--- src/rtl/tv_check_pkg.sv ---
// Shared types and entry-layout helpers for the test-vector check engine.
// Latency: n/a (declarations only).
// Backpressure: n/a.
// Entry layout, MSB first: {valid, in[IN_W-1:0], expected[OUT_W-1:0]}.
package tv_check_pkg;

    typedef enum logic [1:0] {
        IDLE  = 2'd0,
        WAIT  = 2'd1,
        CHECK = 2'd2,
        DONE  = 2'd3
    } state_t;

    // Total bits in one stored vector entry.
    function automatic int entry_w(input int in_w, input int out_w);
        return 1 + in_w + out_w;
    endfunction

    // Bit position of the valid flag (entry MSB).
    function automatic int valid_pos(input int in_w, input int out_w);
        return in_w + out_w;
    endfunction

    // LSB of the stimulus field; it sits directly above the expected field.
    function automatic int in_lsb(input int out_w);
        return out_w;
    endfunction

    // LSB of the expected-response field.
    function automatic int exp_lsb();
        return 0;
    endfunction

endpackage

--- src/rtl/tv_check_engine_if.sv ---
// Host/DUT-side bundle for the check engine: vector load, run control, results, DUT pins.
// Latency: n/a (wiring only).
// Backpressure: none; vector writes are dropped while the engine reports busy.
// Modports: master = host plus DUT under test (drives start, vec_*, dut_out);
//           slave  = check engine (drives dut_in and all status/result signals).
interface tv_check_if #(
    parameter int IN_W   = 3,
    parameter int OUT_W  = 1,
    parameter int DEPTH  = 16,
    parameter int ADDR_W = $clog2(DEPTH),
    parameter int CNT_W  = ADDR_W + 1
);
    logic                    start;
    logic                    vec_we;
    logic [ADDR_W-1:0]       vec_waddr;
    logic [IN_W+OUT_W:0]     vec_wdata;
    logic [IN_W-1:0]         dut_in;
    logic [OUT_W-1:0]        dut_out;
    logic                    busy;
    logic                    done;
    logic                    pass;
    logic                    mismatch;
    logic [CNT_W-1:0]        vec_count;
    logic [CNT_W-1:0]        err_count;
    logic                    first_err_valid;
    logic [ADDR_W-1:0]       first_err_idx;
    logic [OUT_W-1:0]        first_err_got;

    modport master (
        output start, vec_we, vec_waddr, vec_wdata, dut_out,
        input  dut_in, busy, done, pass, mismatch, vec_count, err_count,
               first_err_valid, first_err_idx, first_err_got
    );

    modport slave (
        input  start, vec_we, vec_waddr, vec_wdata, dut_out,
        output dut_in, busy, done, pass, mismatch, vec_count, err_count,
               first_err_valid, first_err_idx, first_err_got
    );
endinterface

--- src/rtl/tv_vec_mem.sv ---
// Vector store: DEPTH x entry register array, one write port, two combinational read ports.
// Latency: reads are combinational; a write is visible the cycle after it is presented.
// Backpressure: none; the caller gates we. Only valid bits are reset (cleared), data is not.
// Ports: clk/reset, we/waddr/wdata write port; raddr_hd -> rdata_hd {valid,in};
//        raddr_exp -> rdata_exp (expected field only). Out-of-range reads return 0.
module tv_vec_mem
    import tv_check_pkg::*;
#(
    parameter int IN_W   = 3,
    parameter int OUT_W  = 1,
    parameter int DEPTH  = 16,
    parameter int ADDR_W = $clog2(DEPTH)
) (
    input  logic                      clk,
    input  logic                      reset,
    input  logic                      we,
    input  logic [ADDR_W-1:0]         waddr,
    input  logic [IN_W+OUT_W:0]       wdata,
    input  logic [ADDR_W-1:0]         raddr_hd,
    output logic [IN_W:0]             rdata_hd,
    input  logic [ADDR_W-1:0]         raddr_exp,
    output logic [OUT_W-1:0]          rdata_exp
);
    localparam int VP = valid_pos(IN_W, OUT_W);
    localparam int IL = in_lsb(OUT_W);
    localparam int EL = exp_lsb();

    logic [DEPTH-1:0] vld;
    logic [IN_W-1:0]  in_mem  [DEPTH];
    logic [OUT_W-1:0] exp_mem [DEPTH];

    logic wr_ok;
    assign wr_ok = we && (32'(waddr) < DEPTH);

    always_ff @(posedge clk) begin
        if (!reset) begin
            vld <= '0;
        end else if (wr_ok) begin
            vld[waddr] <= wdata[VP];
        end
    end

    always_ff @(posedge clk) begin
        if (wr_ok) begin
            in_mem[waddr]  <= wdata[IL +: IN_W];
            exp_mem[waddr] <= wdata[EL +: OUT_W];
        end
    end

    always_comb begin
        rdata_hd  = '0;
        rdata_exp = '0;
        if (32'(raddr_hd) < DEPTH) begin
            rdata_hd = {vld[raddr_hd], in_mem[raddr_hd]};
        end
        if (32'(raddr_exp) < DEPTH) begin
            rdata_exp = exp_mem[raddr_exp];
        end
    end
endmodule

--- src/rtl/tv_check_engine.sv ---
// Replays stored vectors into a DUT, holds each for SETTLE cycles, compares the response.
// Latency: SETTLE+1 cycles per vector; N vectors reach DONE N*(SETTLE+1) cycles after start.
// Backpressure: start is ignored and vector writes are dropped while busy.
// Ports: clk, reset (sync, active-low), bus (tv_check_if.slave: load/run/result/DUT pins).
// Optional: define TV_CHECK_ERR_LOG_EN to capture index/response of the first mismatch;
//           otherwise first_err_* read as 0.
module tv_check_engine
    import tv_check_pkg::*;
#(
    parameter int IN_W   = 3,
    parameter int OUT_W  = 1,
    parameter int DEPTH  = 16,
    parameter int SETTLE = 1,
    parameter int ADDR_W = $clog2(DEPTH),
    parameter int CNT_W  = ADDR_W + 1
) (
    input  logic        clk,
    input  logic        reset,
    tv_check_if.slave   bus
);
    localparam int                SW       = (SETTLE < 2) ? 1 : $clog2(SETTLE + 1);
    localparam logic [SW-1:0]     SETTLE_V = SW'(SETTLE);
    localparam logic [ADDR_W-1:0] LAST     = ADDR_W'(DEPTH - 1);
    localparam int                HD_VP    = IN_W;  // valid bit within the {valid,in} read

    state_t              state, state_nxt;
    logic [ADDR_W-1:0]   idx;
    logic [SW-1:0]       settle_cnt;
    logic [IN_W-1:0]     dut_in_q;
    logic [CNT_W-1:0]    vec_cnt_q, err_cnt_q;
    logic                mismatch_q;

    logic                mem_we;
    logic [ADDR_W-1:0]   hd_addr;
    logic [IN_W:0]       hd_rd, hd_head;
    logic [OUT_W-1:0]    exp_rd;
    logic                idle_like, run_go, is_last, miss, advance;

    assign idle_like = (state == IDLE) || (state == DONE);
    assign run_go    = idle_like && bus.start;
    assign mem_we    = bus.vec_we && !bus.busy;
    assign is_last   = (idx == LAST);

    // The head read port serves entry 0 when idle and entry idx+1 in CHECK.
    assign hd_addr = (state == CHECK && !is_last) ? idx + ADDR_W'(1) : '0;

    // A write to entry 0 in the same cycle as start must be seen by this run.
    assign hd_head = (mem_we && bus.vec_waddr == '0) ? bus.vec_wdata[IN_W+OUT_W:OUT_W] : hd_rd;

    // Case-inequality so X/Z on the DUT pins count as failures in simulation.
    assign miss    = (state == CHECK) && (bus.dut_out !== exp_rd);
    assign advance = !is_last && hd_rd[HD_VP];

    tv_vec_mem #(
        .IN_W   (IN_W),
        .OUT_W  (OUT_W),
        .DEPTH  (DEPTH),
        .ADDR_W (ADDR_W)
    ) u_mem (
        .clk       (clk),
        .reset     (reset),
        .we        (mem_we),
        .waddr     (bus.vec_waddr),
        .wdata     (bus.vec_wdata),
        .raddr_hd  (hd_addr),
        .rdata_hd  (hd_rd),
        .raddr_exp (idx),
        .rdata_exp (exp_rd)
    );

    always_ff @(posedge clk) begin
        if (!reset) state <= IDLE;
        else        state <= state_nxt;
    end

    always_comb begin
        state_nxt = state;
        case (state)
            IDLE, DONE: if (bus.start) state_nxt = hd_head[HD_VP] ? WAIT : DONE;
            WAIT:       if (settle_cnt == SW'(1)) state_nxt = CHECK;
            CHECK:      state_nxt = advance ? WAIT : DONE;
            default:    state_nxt = IDLE;
        endcase
    end

    always_ff @(posedge clk) begin
        if (!reset) begin
            idx        <= '0;
            settle_cnt <= '0;
            dut_in_q   <= '0;
            vec_cnt_q  <= '0;
            err_cnt_q  <= '0;
            mismatch_q <= 1'b0;
        end else begin
            mismatch_q <= 1'b0;
            case (state)
                IDLE, DONE: begin
                    if (bus.start) begin
                        idx       <= '0;
                        vec_cnt_q <= '0;
                        err_cnt_q <= '0;
                        if (hd_head[HD_VP]) begin
                            dut_in_q   <= hd_head[IN_W-1:0];
                            settle_cnt <= SETTLE_V;
                        end
                    end
                end
                WAIT: settle_cnt <= settle_cnt - SW'(1);
                CHECK: begin
                    vec_cnt_q <= vec_cnt_q + CNT_W'(1);
                    if (miss) begin
                        err_cnt_q  <= err_cnt_q + CNT_W'(1);
                        mismatch_q <= 1'b1;
                    end
                    if (advance) begin
                        idx        <= idx + ADDR_W'(1);
                        dut_in_q   <= hd_rd[IN_W-1:0];
                        settle_cnt <= SETTLE_V;
                    end
                end
                default: ;
            endcase
        end
    end

    assign bus.dut_in    = dut_in_q;
    assign bus.busy      = (state == WAIT) || (state == CHECK);
    assign bus.done      = (state == DONE);
    assign bus.pass      = (state == DONE) && (err_cnt_q == '0);
    assign bus.mismatch  = mismatch_q;
    assign bus.vec_count = vec_cnt_q;
    assign bus.err_count = err_cnt_q;

`ifdef TV_CHECK_ERR_LOG_EN
    logic              fe_vld;
    logic [ADDR_W-1:0] fe_idx;
    logic [OUT_W-1:0]  fe_got;

    always_ff @(posedge clk) begin
        if (!reset || run_go) begin
            fe_vld <= 1'b0;
            fe_idx <= '0;
            fe_got <= '0;
        end else if (miss && !fe_vld) begin
            fe_vld <= 1'b1;
            fe_idx <= idx;
            fe_got <= bus.dut_out;
        end
    end

    assign bus.first_err_valid = fe_vld;
    assign bus.first_err_idx   = fe_idx;
    assign bus.first_err_got   = fe_got;
`else
    logic unused_run_go;
    assign unused_run_go       = run_go;
    assign bus.first_err_valid = 1'b0;
    assign bus.first_err_idx   = '0;
    assign bus.first_err_got   = '0;
`endif
endmodule

--- src/flat_wrapper.sv ---
// flat-port wrapper written by rule: the top's interface ports become plain ports
module tv_check_engine_flat import tv_check_pkg::*;
#(
    parameter int IN_W   = 3,
    parameter int OUT_W  = 1,
    parameter int DEPTH  = 16,
    parameter int SETTLE = 1,
    parameter int ADDR_W = $clog2(DEPTH),
    parameter int CNT_W  = ADDR_W + 1
)
  (clk, reset, bus_start, bus_vec_we, bus_vec_waddr, bus_vec_wdata, bus_dut_out, bus_dut_in, bus_busy, bus_done, bus_pass, bus_mismatch, bus_vec_count, bus_err_count, bus_first_err_valid, bus_first_err_idx, bus_first_err_got);
  tv_check_if #(.IN_W(IN_W), .OUT_W(OUT_W), .DEPTH(DEPTH), .ADDR_W(ADDR_W), .CNT_W(CNT_W)) bus_i ();
  input  logic clk;
  input  logic reset;
  input wire logic [$bits(bus_i.start)-1:0] bus_start;
  input wire logic [$bits(bus_i.vec_we)-1:0] bus_vec_we;
  input wire logic [$bits(bus_i.vec_waddr)-1:0] bus_vec_waddr;
  input wire logic [$bits(bus_i.vec_wdata)-1:0] bus_vec_wdata;
  input wire logic [$bits(bus_i.dut_out)-1:0] bus_dut_out;
  output wire logic [$bits(bus_i.dut_in)-1:0] bus_dut_in;
  output wire logic [$bits(bus_i.busy)-1:0] bus_busy;
  output wire logic [$bits(bus_i.done)-1:0] bus_done;
  output wire logic [$bits(bus_i.pass)-1:0] bus_pass;
  output wire logic [$bits(bus_i.mismatch)-1:0] bus_mismatch;
  output wire logic [$bits(bus_i.vec_count)-1:0] bus_vec_count;
  output wire logic [$bits(bus_i.err_count)-1:0] bus_err_count;
  output wire logic [$bits(bus_i.first_err_valid)-1:0] bus_first_err_valid;
  output wire logic [$bits(bus_i.first_err_idx)-1:0] bus_first_err_idx;
  output wire logic [$bits(bus_i.first_err_got)-1:0] bus_first_err_got;
  assign bus_i.start = bus_start;
  assign bus_i.vec_we = bus_vec_we;
  assign bus_i.vec_waddr = bus_vec_waddr;
  assign bus_i.vec_wdata = bus_vec_wdata;
  assign bus_i.dut_out = bus_dut_out;
  assign bus_dut_in = bus_i.dut_in;
  assign bus_busy = bus_i.busy;
  assign bus_done = bus_i.done;
  assign bus_pass = bus_i.pass;
  assign bus_mismatch = bus_i.mismatch;
  assign bus_vec_count = bus_i.vec_count;
  assign bus_err_count = bus_i.err_count;
  assign bus_first_err_valid = bus_i.first_err_valid;
  assign bus_first_err_idx = bus_i.first_err_idx;
  assign bus_first_err_got = bus_i.first_err_got;
  tv_check_engine #(.IN_W(IN_W), .OUT_W(OUT_W), .DEPTH(DEPTH), .SETTLE(SETTLE), .ADDR_W(ADDR_W), .CNT_W(CNT_W)) u_core (.clk(clk), .reset(reset), .bus(bus_i));
endmodule
--- config.mk ---
export PLATFORM = ihp-sg13g2
export DESIGN_NAME = tv_check_engine_flat
export DESIGN_NICKNAME = d
export VERILOG_FILES = /design/src/rtl/tv_check_pkg.sv /design/src/rtl/tv_check_engine_if.sv /design/src/rtl/tv_vec_mem.sv /design/src/rtl/tv_check_engine.sv /design/src/flat_wrapper.sv
export SDC_FILE = /design/constraint.sdc
export NUM_CORES = 1
export LEC_CHECK = 0
export BUFFER_PORTS_ARGS = -buffer_cell sg13g2_buf_4
export CORE_MARGIN = 20
export CORE_UTILIZATION = 50
export CTS_CLUSTER_SIZE = 7
export DETAILED_ROUTE_END_ITERATION = 10
export PLACE_DENSITY = 0.7
export SYNTH_ARGS = -nofsm -noshare
export SYNTH_HDL_FRONTEND = slang
export SYNTH_SLANG_ARGS = --single-unit
--- constraint.sdc ---
create_clock -name clk -period 3.7 [get_ports clk]
set_input_delay 0.74 -clock clk [delete_from_list [all_inputs] [get_ports clk]]
set_output_delay 0.74 -clock clk [all_outputs]
set_load 0.01 [all_outputs]
==> Yosys cells after proc, flatten, opt, wreduce, memory -nomap -nowiden <==
Memories as Yosys holds them, arrays and structs flattened. A register that Yosys moved wholly into a read port is not among the register bits.
Cells that the tools add are included.
{ "totals": {"register_bits": 37, "output_inout_bits": 23, "ramBits": 64, "memories": 2, "latchBits": 0, "input_bits": 14, "romBits": 0} }
{ "memory_table": {"columns": ["memory", "depth", "word_bits", "rd", "rd_ports_with_merged_regs", "write_ports", "line", "source"], "rows": [
  ["u_core.u_mem.in_mem", 16, 3, 1, 0, 1, "tv_vec_mem.sv:29", "logic [IN_W-1:0] in_mem [DEPTH];"],
  ["u_core.u_mem.exp_mem", 16, 1, 1, 1, 1, "tv_vec_mem.sv:30", "logic [OUT_W-1:0] exp_mem [DEPTH];"]
]} }
{ "classes": {"div": 0, "eq_ne": 10, "n_addsub": 4, "n_lt_le_gt_ge": 3, "mul": 0, "muxes": 32, "n_reduce_logical": 22, "bitwise": 0, "n_shift": 0} }
{ "op_table": {"columns": ["operator", "n"], "rows": [
  ["2-to-1 mux 4 bit", 6],
  ["one-hot mux 5 bit (2 select lines)", 2],
  ["bitwise mux 16 bit", 1],
  ["adder 5 x 1 -> 5 bit (second input constant)", 2],
  ["less-than comparator 4 x 5 -> 1 bit (second input constant)", 2],
  ["2-to-1 mux 5 bit", 2],
  ["2-to-1 mux 3 bit", 3],
  ["AND reduction 3 bit", 3],
  ["2-to-1 mux 1 bit", 8],
  ["2-to-1 mux 2 bit", 4],
  ["inequality test 2 x 1 -> 1 bit (second input constant)", 4],
  ["one-hot mux 4 bit (2 select lines)", 1],
  ["logical AND 1 bit", 7],
  ["one-hot mux 2 bit (3 select lines)", 1],
  ["one-hot mux 3 bit (2 select lines)", 1],
  ["AND reduction 2 bit", 3],
  ["zero test 5 bit", 1],
  ["adder 4 x 1 -> 4 bit (second input constant)", 1],
  ["binary-select mux 1 bit (select 4 bit)", 1],
  ["demux 1 bit (select 4 bit)", 1],
  ["equality test 2 bit (second input constant)", 2],
  ["equality test 4 bit (second input constant)", 1],
  [">= comparator 4 x 1 -> 1 bit (second input constant)", 1],
  ["zero test 4 bit", 1],
  ["11 further kinds", 12]
]} }

==> Longest topological paths before layout <==
Gate-level depths: netlist of the first run.
{ "logic_depth": {"depth_word": 11, "depth_mapped": 10} }

==> By module <==
A second synthesis of the first run with hierarchy kept.
{ "unflattened": {"hier_cells": 411, "area_unflattened_um2": 9258.7} }
{ "by_module_without_submodules": {"columns": ["module", "n_inst", "area_per_inst_um2", "cells_each", "seq_area_each_um2"], "rows": [
  ["tv_vec_mem", 1, 6965.3, 256, 3919.1],
  ["tv_check_engine", 1, 2293.3, 155, 1028.8]
]} }

==> Least setup slack after synthesis of the first run <==
No wires, ideal clock.
{ "synth_path": {"path_type": "in2reg", "start": "input bus_vec_waddr[0]", "end": "register u_core.dut_in_q[1] (netlist: u_core.bus.dut_in[1])", "setup_time_ns": 0.125, "slack_ns": 1.786, "stages": 9, "required_ns": 3.575, "arrival_ns": 1.789, "path_buffers": 3, "path_cell_list": "buf_2 nor2_1 and4_1 buf_2 buf_2 a21oi_1 and4_1 or4_1 a21oi_2"} }
{ "synth_via": {"elab_chain_len": 6, "word_cells_on_any_way": 8} }
{ "synth_rtl": {"columns": ["item", "line", "source"], "rows": [
  ["from (decl)", "flat_wrapper.sv:17", "input wire logic [$bits(bus_i.vec_waddr)-1:0] bus_vec_waddr;"],
  ["zero test 4 bit *", "tv_check_engine.sv:48", "assign hd_head = (mem_we && bus.vec_waddr == '0) ? bus.vec_wdata[IN_W+OUT_W:OUT_W] : hd_rd;"],
  ["logical AND 1 bit *", "tv_check_engine.sv:48", null],
  ["2-to-1 mux 4 bit *", "tv_check_engine.sv:48", null],
  ["2-to-1 mux 3 bit", "tv_check_engine.sv:102", "if (hd_head[HD_VP]) begin"],
  ["2-to-1 mux 3 bit", "tv_check_engine.sv:98", "if (bus.start) begin"],
  ["one-hot mux 3 bit (2 select lines)", "tv_check_engine.sv:96", "case (state)"],
  ["to (signal assigned)", "tv_check_engine.sv:103", "dut_in_q <= hd_head[IN_W-1:0];"],
  ["to (signal assigned)", "tv_check_engine.sv:117", "dut_in_q <= hd_rd[IN_W-1:0];"],
  ["to (decl)", "tv_check_engine.sv:29", "logic [IN_W-1:0] dut_in_q;"]
]} }
Mark *: on every way between the ends. The rest lies on a longest branch, timed or not. The select of a mux whose other input is x is not followed.
A chain may end at the register's enable or synchronous reset.

==> Worst setup path in the final report of the first run <==
{ "layout_path": {"start": "register u_core.state[1]", "end": "register u_core.dut_in_q[0] (netlist: u_core.bus.dut_in[0])"} }
{ "layout_via": {"elab_chain_len": 9, "word_cells_on_any_way": 25} }
{ "layout_rtl": {"columns": ["item", "line", "source"], "rows": [
  ["from (decl)", "tv_check_engine.sv:26", "state_t state, state_nxt;"],
  ["from (signal assigned)", "tv_check_engine.sv:73", "else state <= state_nxt;"],
  ["parallel branches: the longest is 9 deep, another holds memory (16 x 3 bit)", null, null]
]} }
Several ways; the timed one is not identified. The select of a mux whose other input is x is not followed.

==> impl_metrics.json, run 1 <==
{
  "syn_area_per_cell_um2": 19.2,
  "synth_seq_cells": 105,
  "wirelength_mm": 18.5,
  "place_area_mm2": 0.0110,
  "pwr-share-comb": 0.134,
  "final_util": 0.613,
  "die-area_mm2": 0.0329,
  "h-tree-depth": 4,
  "synthCells": 521,
  "critPathArrivalTime_ns": 2.18,
  "min_period_ns": 2.01,
  "yosys.area.top_type": "dfrbpq_1",
  "hp-start": "u_core.u_mem.vld[3]$_SDFFE_PN0P_",
  "grt_pass1_wl_mm": 28.7,
  "hold_viol_final": 0,
  "detail-route-antenna-nets": 0,
  "taps": 0,
  "rows": 36,
  "antenna_cells": 0,
  "clock_power_share": 0.285,
  "cts_setup_buffers": 0,
  "die_y_um": 181,
  "worstSetupStartpoint": "u_core.state[1]$_SDFFE_PN0P_",
  "max_freq_ghz": 0.498,
  "design_area_mm2": 0.0118,
  "cts_root_buf": "buf_8",
  "clock_path_buffers": 2,
  "max-vdd-ir-drop_v": 0.00683,
  "ys_top_cells_by_count": "dfrbpq_1 (105), mux2_1 (88), nand2_1 (36), a21oi_1 (34), buf_1 (29)",
  "crit_fanout": 8,
  "final_nets": 677,
  "cts_tree": "built",
  "vias": 4119,
  "whs_ns": 0.304,
  "dpl.cell_count": 644,
  "drc": 0,
  "period_share": 0.542,
  "dp.final_hpwl_mm": 14.1,
  "drv_fanout": 1,
  "seqPwrFrac": 0.581,
  "grt_pass1_vias": 4130,
  "slew_violations": 0,
  "worstSetupPathType": "reg2reg",
  "grt_max_degree": 17,
  "clk_latency_ns": 0.30,
  "power_switching_w": 0.000647,
  "synth.most_common_cell": "dfrbpq_1",
  "post_drt_via_cell_ratio": 6.17,
  "chipWidth_um": 181,
  "start_util": 0.521,
  "tightest_slew_ns": 0.467,
  "maxCapViolations": 0,
  "avgRoutedWirePerCell_um": 27.7,
  "ys_top_cells_by_area": "dfrbpq_1 (51%), mux2_1 (16%), a21oi_1 (3.1%), nand2_1 (2.6%), o21ai_1 (2.4%)",
  "power.density_mw_per_mm2": 295,
  "worst_clock_skew_ns": 0.00435,
  "cts_resized": 0,
  "cts.reportedPaths.clkPinSlew_ns": 0.03,
  "swShare": 0.186,
  "cts_hold_buf": 0,
  "leakagePower_nw": 534,
  "initialDrtViolationCount": 216,
  "place.gp.congestion": 0.479,
  "overflow": 0,
  "fin_cells": 668,
  "setup_violations": 0,
  "area_delta_synth_final_pct": 17.7,
  "grt_usage": 0.0771,
  "ys_types": 40,
  "slew_headroom": 0.814,
  "clock_sinks": 105,
  "ys.flop_type": "dfrbpq_1",
  "required_ns": 3.87,
  "syn-cell-area_mm2": 0.0100,
  "rsz0062_at_grt": "false",
  "io_pins": 37,
  "hold_class": "reg2reg",
  "r2r_start": "u_core.state[1]$_SDFFE_PN0P_",
  "yosys_warnings": 1,
  "antenna_found_initial": 0,
  "status": "complete, but fails checks",
  "coreArea_mm2": 0.0192,
  "start_kind": "flip-flop",
  "dr.pass1.iters": 4,
  "cp-end-kind": "flip-flop",
  "setup_tns_ns": 0,
  "portBuffers": 30,
  "layout-drive-gt1-share": 0.0913,
  "violations": "max-fanout violations",
  "yosysTopAreaCellShare": 0.514,
  "intPower_w": 0.00282,
  "numCtsBuffers": 17,
  "seq_area_frac_synth": 0.514
}
## power groups by stage
| stage | Clock (W) | Combinational [W] | Sequential (W) |
|---|---|---|---|
| 4_1_cts | 0.00101 | 0.000465 | 0.00202 |
| 5_1_grt | 0.00104 | 0.000514 | 0.00204 |
| 2_1_floorplan | 0 | 0.000365 | 0.00199 |
| 6_report | 0.000990 | 0.000466 | 0.00202 |
| 3_5_place_dp | 0 | 0.000457 | 0.00203 |
| 3_3_place_gp | 0 | 0.000453 | 0.00203 |
## logic make-up after synthesis
family          Yosys count  synth area share
compound gates           83            0.0845
other cells               2           0.00145
xor+xnor                  8            0.0116
flops                   105             0.514
buf+inv                  59            0.0530
mux                      93             0.179
simple gates            171             0.157
## path summary, 6_finish.rpt
check | cells after the start | endpoint | slack [ns]
worst max-delay path | 9 | u_core.bus.dut_in[0]$_SDFFE_PN0P_ | 1.69
worst max register to register | 9 | u_core.bus.dut_in[0]$_SDFFE_PN0P_ | 1.69
worst min-delay path | 2 | u_core.u_mem.vld[3]$_SDFFE_PN0P_ | 0.30
worst min register to register | 2 | u_core.u_mem.vld[3]$_SDFFE_PN0P_ | 0.30
## metal layers
| layer | vias up | wire (um) | track usage |
|---|---|---|---|
| Metal2 | 1877 | 10000 | 0.199 |
| Metal5 | - | 29 | 0 |
| Metal4 | 6 | 545 | 0 |
| Metal1 | 2095 | - | - |
| Metal3 | 141 | 7950 | 0.119 |
## worst max-delay path: stages (launching register included)
cell and delay (ns):
dfrbpq_1 0.24, nand2b_1 0.24, buf_1 0.22, a21oi_2 0.26
buf_1 0.26, mux2_1 0.22, a221oi_1 0.16, nand2_1 0.09
o21ai_1 0.12, o21ai_1 0.08
## sequential cells by signal, indices dropped and copies added (netlist names), named ones only
| signal | cells |
|---|---|
| u_core.bus.dut_in | 3 |
| u_core.settle_cnt | 1 |
| u_core.u_mem.in_mem | 48 |
| u_core.idx | 4 |
| u_core.u_mem.exp_mem | 16 |
| u_core.state | 2 |
| u_core.u_mem.vld | 16 |
| u_core.bus.err_count | 5 |
| u_core.bus.mismatch | 1 |
| u_core.bus.vec_count | 5 |
## layout make-up
| cell class | count | area (um2) |
|---|---|---|
| inverter | 12 | 65.3 |
| sequential | 105 | 5140 |
| multi-input combinational | 355 | 4320 |
| fill | 963 | 7420 |
| clock buffer | 17 | 749 |
| tie | 111 | 806 |
| clock inverter | 7 | 38.1 |
| timing repair buffer | 61 | 660 |
## metrics by stage
step / power [W] / setup WS [ns]
6_report: 0.00347 / 1.69
5_1_grt: 0.00360 / 1.51
4_1_cts: 0.00349 / 1.70
3_5_place_dp: 0.00249 / 1.59
3_3_place_gp: 0.00248 / 1.64
2_1_floorplan: 0.00236 / 1.79
## cell usage in the layout (no fill, tap or decap), types with 7 or more instances in the layout
cell type | synthesis | layout
and2_1 | 14 | 14
nor2_1 | 28 | 28
inv_1 | 12 | 19
buf_16 | 1 | 16
buf_1 | 29 | 31
a22oi_1 | 7 | 7
nand2_1 | 36 | 36
o21ai_1 | 27 | 27
a221oi_1 | 10 | 10
nand3_1 | 18 | 18
a21oi_1 | 34 | 34
nor3_1 | 14 | 14
buf_4 | 2 | 30
nand2b_1 | 22 | 22
tiehi | 1 | 105
mux2_1 | 88 | 88
dfrbpq_1 | 105 | 105
No activity file was read; power rests on OpenSTA's default activity.
==> inputs of run 2 (changes only) <==
==> constraint.sdc (replaced) <==
create_clock -name clk -period 1.9 [get_ports clk]
set_input_delay 0.38 -clock clk [delete_from_list [all_inputs] [get_ports clk]]
set_output_delay 0.38 -clock clk [all_outputs]
set_load 0.01 [all_outputs]
==> impl_metrics.json, run 2 (synthesis gave the netlist of run 1 again) <==
{
  "start_util": 0.521,
  "hold_viol_final": 0,
  "hold_class": "in2reg",
  "grt_pass1_vias": 4240,
  "final_nets": 693,
  "dr.pass1.iters": 4,
  "detail-route-antenna-nets": 0,
  "clk_latency_ns": 0.29,
  "top_register": "u_core.u_mem.in_mem",
  "place_area_mm2": 0.0111,
  "dpl.cell_count": 655,
  "wl_metal3_mm": 8.14,
  "rsz0062_at_grt": "false",
  "critical_path_buf_inv_count": 2,
  "h-tree-depth": 4,
  "dp.final_hpwl_mm": 14.8,
  "overflow": 0,
  "taps": 0,
  "wl_metal2_mm": 10.3,
  "slew_violations": 0,
  "max-vdd-ir-drop_v": 0.00465,
  "start_kind": "flip-flop",
  "clock_sinks": 105,
  "slew_headroom": 0.852,
  "max_freq_ghz": 0.570,
  "area_delta_synth_final_pct": 19.0,
  "numCtsBuffers": 17,
  "place.gp.congestion": 0.521,
  "cp-end-kind": "flip-flop",
  "cts_tree": "built",
  "antenna_cells": 0,
  "io_pins": 37,
  "setup_tns_ns": 0,
  "setup_violations": 0,
  "vias": 4190,
  "largest_reg_flops": 48,
  "slowest_delay_ns": 0.25,
  "post_drt_via_cell_ratio": 6.13,
  "maxCapViolations": 0,
  "cts_root_buf": "buf_8",
  "worst_clock_skew_ns": 0.00358,
  "cts.reportedPaths.clkPinSlew_ns": 0.03,
  "violations": "max-fanout violations",
  "reg_top3": "u_core.u_mem.in_mem (48), u_core.u_mem.exp_mem (16), u_core.u_mem.vld (16)",
  "leakagePower_nw": 526,
  "drv_fanout": 1,
  "status": "complete, but fails checks",
  "antenna_found_initial": 0,
  "required_ns": 2.07,
  "tightest_slew_ns": 0.372,
  "initialDrtViolationCount": 190,
  "final_cell_mix": "dfrbpq_1 (105), tiehi (105), mux2_1 (88)",
  "fillers": 969,
  "die_y_um": 181,
  "critPathArrivalTime_ns": 1.92,
  "min_period_ns": 1.75,
  "cts_hold_buf": 0,
  "chipWidth_um": 181,
  "period_share": 0.924,
  "drc": 0,
  "fin_cells": 684,
  "layout-drive-gt1-share": 0.0980,
  "grt_pass1_wl_mm": 29.8,
  "crit_fanout": 8,
  "critPathTopFamily": "compound AO/OA/AOI/OAI gates",
  "design_area_mm2": 0.0119,
  "rows": 36,
  "wirelength_mm": 19.3,
  "avgRoutedWirePerCell_um": 28.2,
  "grt_max_degree": 17,
  "worstSetupPathType": "reg2reg",
  "grt_usage": 0.0797,
  "wl_metal4_um": 802,
  "die-area_mm2": 0.0329,
  "portBuffers": 30,
  "slowest_stage": "dfrbpq_1",
  "coreArea_mm2": 0.0192,
  "power.density_mw_per_mm2": 570,
  "clock_path_buffers": 2,
  "crit_chain": "buf_2 > xor2_1 > and3_2 > a221oi_1 > a221oi_1 > buf_1 > a21oi_2 > or4_1 > a21oi_2"
}
-- run 2: changes by cell type in the layout (fill, tap and decap cells not counted) --
cell    before  now
buf_4       30   31
and3_1       3    2
buf_1       31   42
buf_2        0    4
and3_2       0    1
-- run 2: layer usage --
metal | share of wire | GRT usage | vias to the layer above
Metal4 | 0.042 | 0.00488 | 5
Metal1 | - | - | 2124
Metal3 | 0.42 | 0.122 | 144
Metal2 | 0.53 | 0.203 | 1917
Metal5 | 0.0018 | 0 | -
-- run 2: where the power goes --
part	switching (W)	total, W	internal, W
Sequential	0.000201	0.00393	0.00373
Combinational	0.000414	0.000921	0.000507
Clock	0.000662	0.00193	0.00127
Total	0.00128	0.00679	0.00551
-- run 2: stage by stage --
stage / power, W / setup slack (ns) / hold slack [ns] / util
global placement: 0.00482 / 0.223 / 0.295 / 0.577
finish: 0.00679 / 0.145 / 0.273 / 0.620
floorplan: 0.00459 / 0.346 / 0.283 / -
CTS: 0.00681 / 0.143 / 0.257 / 0.618
global route: 0.00702 / 0.00410 / 0.266 / 0.620
detailed placement: 0.00486 / 0.173 / 0.302 / 0.577
-- run 2: path summary, 6_finish.rpt --
path                                                       start                                end  slack (ns)  cells after the start
worst max-delay path                  u_core.idx[1]$_SDFFE_PN0P_  u_core.bus.dut_in[1]$_SDFFE_PN0P_        0.15                      9
worst min-delay path                                       reset     u_core.settle_cnt$_SDFFE_PN0P_        0.27                      3
worst max register to register        u_core.idx[1]$_SDFFE_PN0P_  u_core.bus.dut_in[1]$_SDFFE_PN0P_        0.15                      9
worst min register to register  u_core.u_mem.vld[3]$_SDFFE_PN0P_   u_core.u_mem.vld[3]$_SDFFE_PN0P_        0.31                      2
-- run 2: cell type report --
class                      instances  area [um2]  share of cell area
multi-input combinational        355        4320               0.362
timing repair buffer              77         791              0.0664
inverter                          12        65.3             0.00548
clock inverter                     7        38.1             0.00320
tie                              111         806              0.0676
sequential                       105        5140               0.432
clock buffer                      17         749              0.0629
-- run 2: worst reg2reg max path, delay by kind of cell, from the launching register on --
family / cells / stage delay, ns
buf+inv: 2 / 0.26
simple gates: 2 / 0.43
xor+xnor: 1 / 0.16
flops: 1 / 0.25
compound gates: 4 / 0.52
-- run 2: repair_timing --
action                     4_1_cts  5_1_grt
gates resized for setup          0        2
setup buffers                    0        5
setup endpoints to repair        0        7
==> inputs of run 3 (changes only) <==
--- a/config.mk
+++ b/config.mk
@@ -5,12 +5,12 @@
 export SDC_FILE = /design/constraint.sdc
 export NUM_CORES = 1
 export LEC_CHECK = 0
-export BUFFER_PORTS_ARGS = -buffer_cell sg13g2_buf_4
 export CORE_MARGIN = 20
 export CORE_UTILIZATION = 50
 export CTS_CLUSTER_SIZE = 7
 export DETAILED_ROUTE_END_ITERATION = 10
-export PLACE_DENSITY = 0.7
+export DONT_BUFFER_PORTS = 1
+export PLACE_DENSITY = 0.68
 export SYNTH_ARGS = -nofsm -noshare
 export SYNTH_HDL_FRONTEND = slang
 export SYNTH_SLANG_ARGS = --single-unit
==> impl_metrics.json, run 3 (synthesis gave the netlist of run 1 again) <==
{
  "final_cell_mix": "dfrbpq_1 (105), tiehi (105), mux2_1 (88)",
  "hold_viol_final": 0,
  "dpl.cell_count": 609,
  "overflow": 0,
  "antenna_found_initial": 0,
  "start_util": 0.521,
  "whs_ns": 0.175,
  "slew_headroom": 0.805,
  "cts.reportedPaths.clkPinSlew_ns": 0.03,
  "grt_max_degree": 18,
  "h-tree-depth": 4,
  "clock_sinks": 105,
  "taps": 0,
  "required_ns": 2.04,
  "status": "complete, but fails checks",
  "rsz0062_at_grt": "false",
  "clock_path_buffers": 2,
  "seqPwrFrac": 0.590,
  "numCtsBuffers": 17,
  "max_freq_ghz": 0.575,
  "cts_hold_buf": 0,
  "worstSetupPathType": "reg2reg",
  "cts_resized": 0,
  "period_share": 0.915,
  "rows": 36,
  "place_area_mm2": 0.0105,
  "final_nets": 642,
  "largest_reg_flops": 48,
  "critPathArrivalTime_ns": 1.88,
  "worstSetupStartpoint": "u_core.idx[0]$_SDFFE_PN0P_",
  "drv_fanout": 1,
  "crit_end": "u_core.idx[2]$_SDFFE_PN0P_",
  "reg2reg_slack_ns": 0.16,
  "worst_clock_skew_ns": 0.00388,
  "clk_latency_ns": 0.29,
  "start_kind": "flip-flop",
  "swShare": 0.183,
  "area_delta_synth_final_pct": 13.2,
  "chipWidth_um": 181,
  "post_drt_via_cell_ratio": 6.22,
  "io_pins": 37,
  "portBuffers": 0,
  "final_util": 0.590,
  "grt_pass1_vias": 4020,
  "intPower_w": 0.00546,
  "violations": "max-fanout violations",
  "antenna_cells": 0,
  "hold_class": "in2reg",
  "min_period_ns": 1.74,
  "crit_fanout": 7,
  "maxCapViolations": 0,
  "drc": 0,
  "reg_top3": "u_core.u_mem.in_mem (48), u_core.u_mem.exp_mem (16), u_core.u_mem.vld (16)",
  "die_y_um": 181,
  "cts_tree": "built",
  "grt_pass1_wl_mm": 28.6,
  "grt_usage": 0.0771,
  "max-vdd-ir-drop_v": 0.0193,
  "detail-route-antenna-nets": 0,
  "fillers": 976,
  "coreArea_mm2": 0.0192,
  "tightest_slew_ns": 0.489,
  "dr.pass1.iters": 5,
  "cp-end-kind": "flip-flop",
  "wirelength_mm": 18.6,
  "cts_setup_buffers": 0,
  "leakagePower_nw": 558,
  "setup_violations": 0,
  "clock_power_share": 0.285,
  "layout-drive-gt1-share": 0.0553,
  "die-area_mm2": 0.0329,
  "slew_violations": 0,
  "power_switching_w": 0.00122,
  "fin_cells": 633,
  "top_register": "u_core.u_mem.in_mem",
  "dp.final_hpwl_mm": 14.4,
  "initialDrtViolationCount": 231,
  "avgRoutedWirePerCell_um": 29.4,
  "power.density_mw_per_mm2": 590,
  "rr_endpoint": "u_core.idx[2]$_SDFFE_PN0P_",
  "vias": 3938,
  "cts_root_buf": "buf_8",
  "place.gp.congestion": 0.513,
  "r2r_start": "u_core.idx[0]$_SDFFE_PN0P_",
  "r2r_cells": 8,
  "setup_tns_ns": 0,
  "pwr-share-comb": 0.125,
  "design_area_mm2": 0.0113
}
[run 3: cell types whose count changed in the layout (fill, tap and decap cells not counted), sizes merged]
cell  change
buf      -51
[run 3: worst max-delay path: stages, from the launching register on]
cell and delay (ns):
dfrbpq_1 0.20, buf_1 0.15, nand3_1 0.20, xnor2_1 0.21, nand2_1 0.16, a221oi_1 0.22
a21o_2 0.16, mux2_1 0.17, a21oi_1 0.12
[run 3: worst min path at each step]
| stage | startpoint | endpoint | slack [ns] | cells past startpoint |
|---|---|---|---|---|
| after CTS | reset | u_core.u_mem.vld[10]$_SDFFE_PN0P_ | 0.16 | 1 |
| after global placement | u_core.u_mem.vld[6]$_SDFFE_PN0P_ | u_core.u_mem.vld[6]$_SDFFE_PN0P_ | 0.30 | 2 |
| after global routing | reset | u_core.u_mem.vld[14]$_SDFFE_PN0P_ | 0.16 | 1 |
| final | reset | u_core.u_mem.vld[10]$_SDFFE_PN0P_ | 0.17 | 1 |
| after detailed placement | u_core.u_mem.vld[7]$_SDFFE_PN0P_ | u_core.u_mem.vld[7]$_SDFFE_PN0P_ | 0.30 | 2 |
| after floorplan | u_core.u_mem.vld[6]$_SDFFE_PN0P_ | u_core.u_mem.vld[6]$_SDFFE_PN0P_ | 0.28 | 2 |
[run 3: stage by stage]
stage | setup WS, ns | total power [W]
5_1_grt | 0.0878 | 0.00693
6_report | 0.162 | 0.00669
2_1_floorplan | 0.346 | 0.00459
3_3_place_gp | 0.203 | 0.00477
4_1_cts | 0.183 | 0.00672
3_5_place_dp | 0.203 | 0.00480
[run 3: per-layer routing]
layer / wire length (um) / vias up / GRT usage
Metal1: - / 2027 / -
Metal2: 9850 / 1755 / 0.196
Metal3: 7910 / 156 / 0.119
Metal4: 832 / 0 / 0.00244
Metal5: 0 / - / 0
[run 3: area by class of cell]
class / instances / area, um2 / area share
clock inverter: 7 / 38.1 / 0.00336
multi-input combinational: 355 / 4320 / 0.381
tie: 111 / 806 / 0.0711
clock buffer: 17 / 749 / 0.0661
sequential: 105 / 5140 / 0.454
timing repair buffer: 26 / 210 / 0.0186
inverter: 12 / 65.3 / 0.00577
[run 3: power groups by stage]
stage,Clock [W],Combinational [W],Sequential (W)
final,0.00191,0.000833,0.00395
after global routing,0.00202,0.000917,0.00399
after CTS,0.00194,0.000827,0.00396
after detailed placement,0,0.000817,0.00398
after global placement,0,0.000796,0.00397
after floorplan,0,0.000710,0.00388
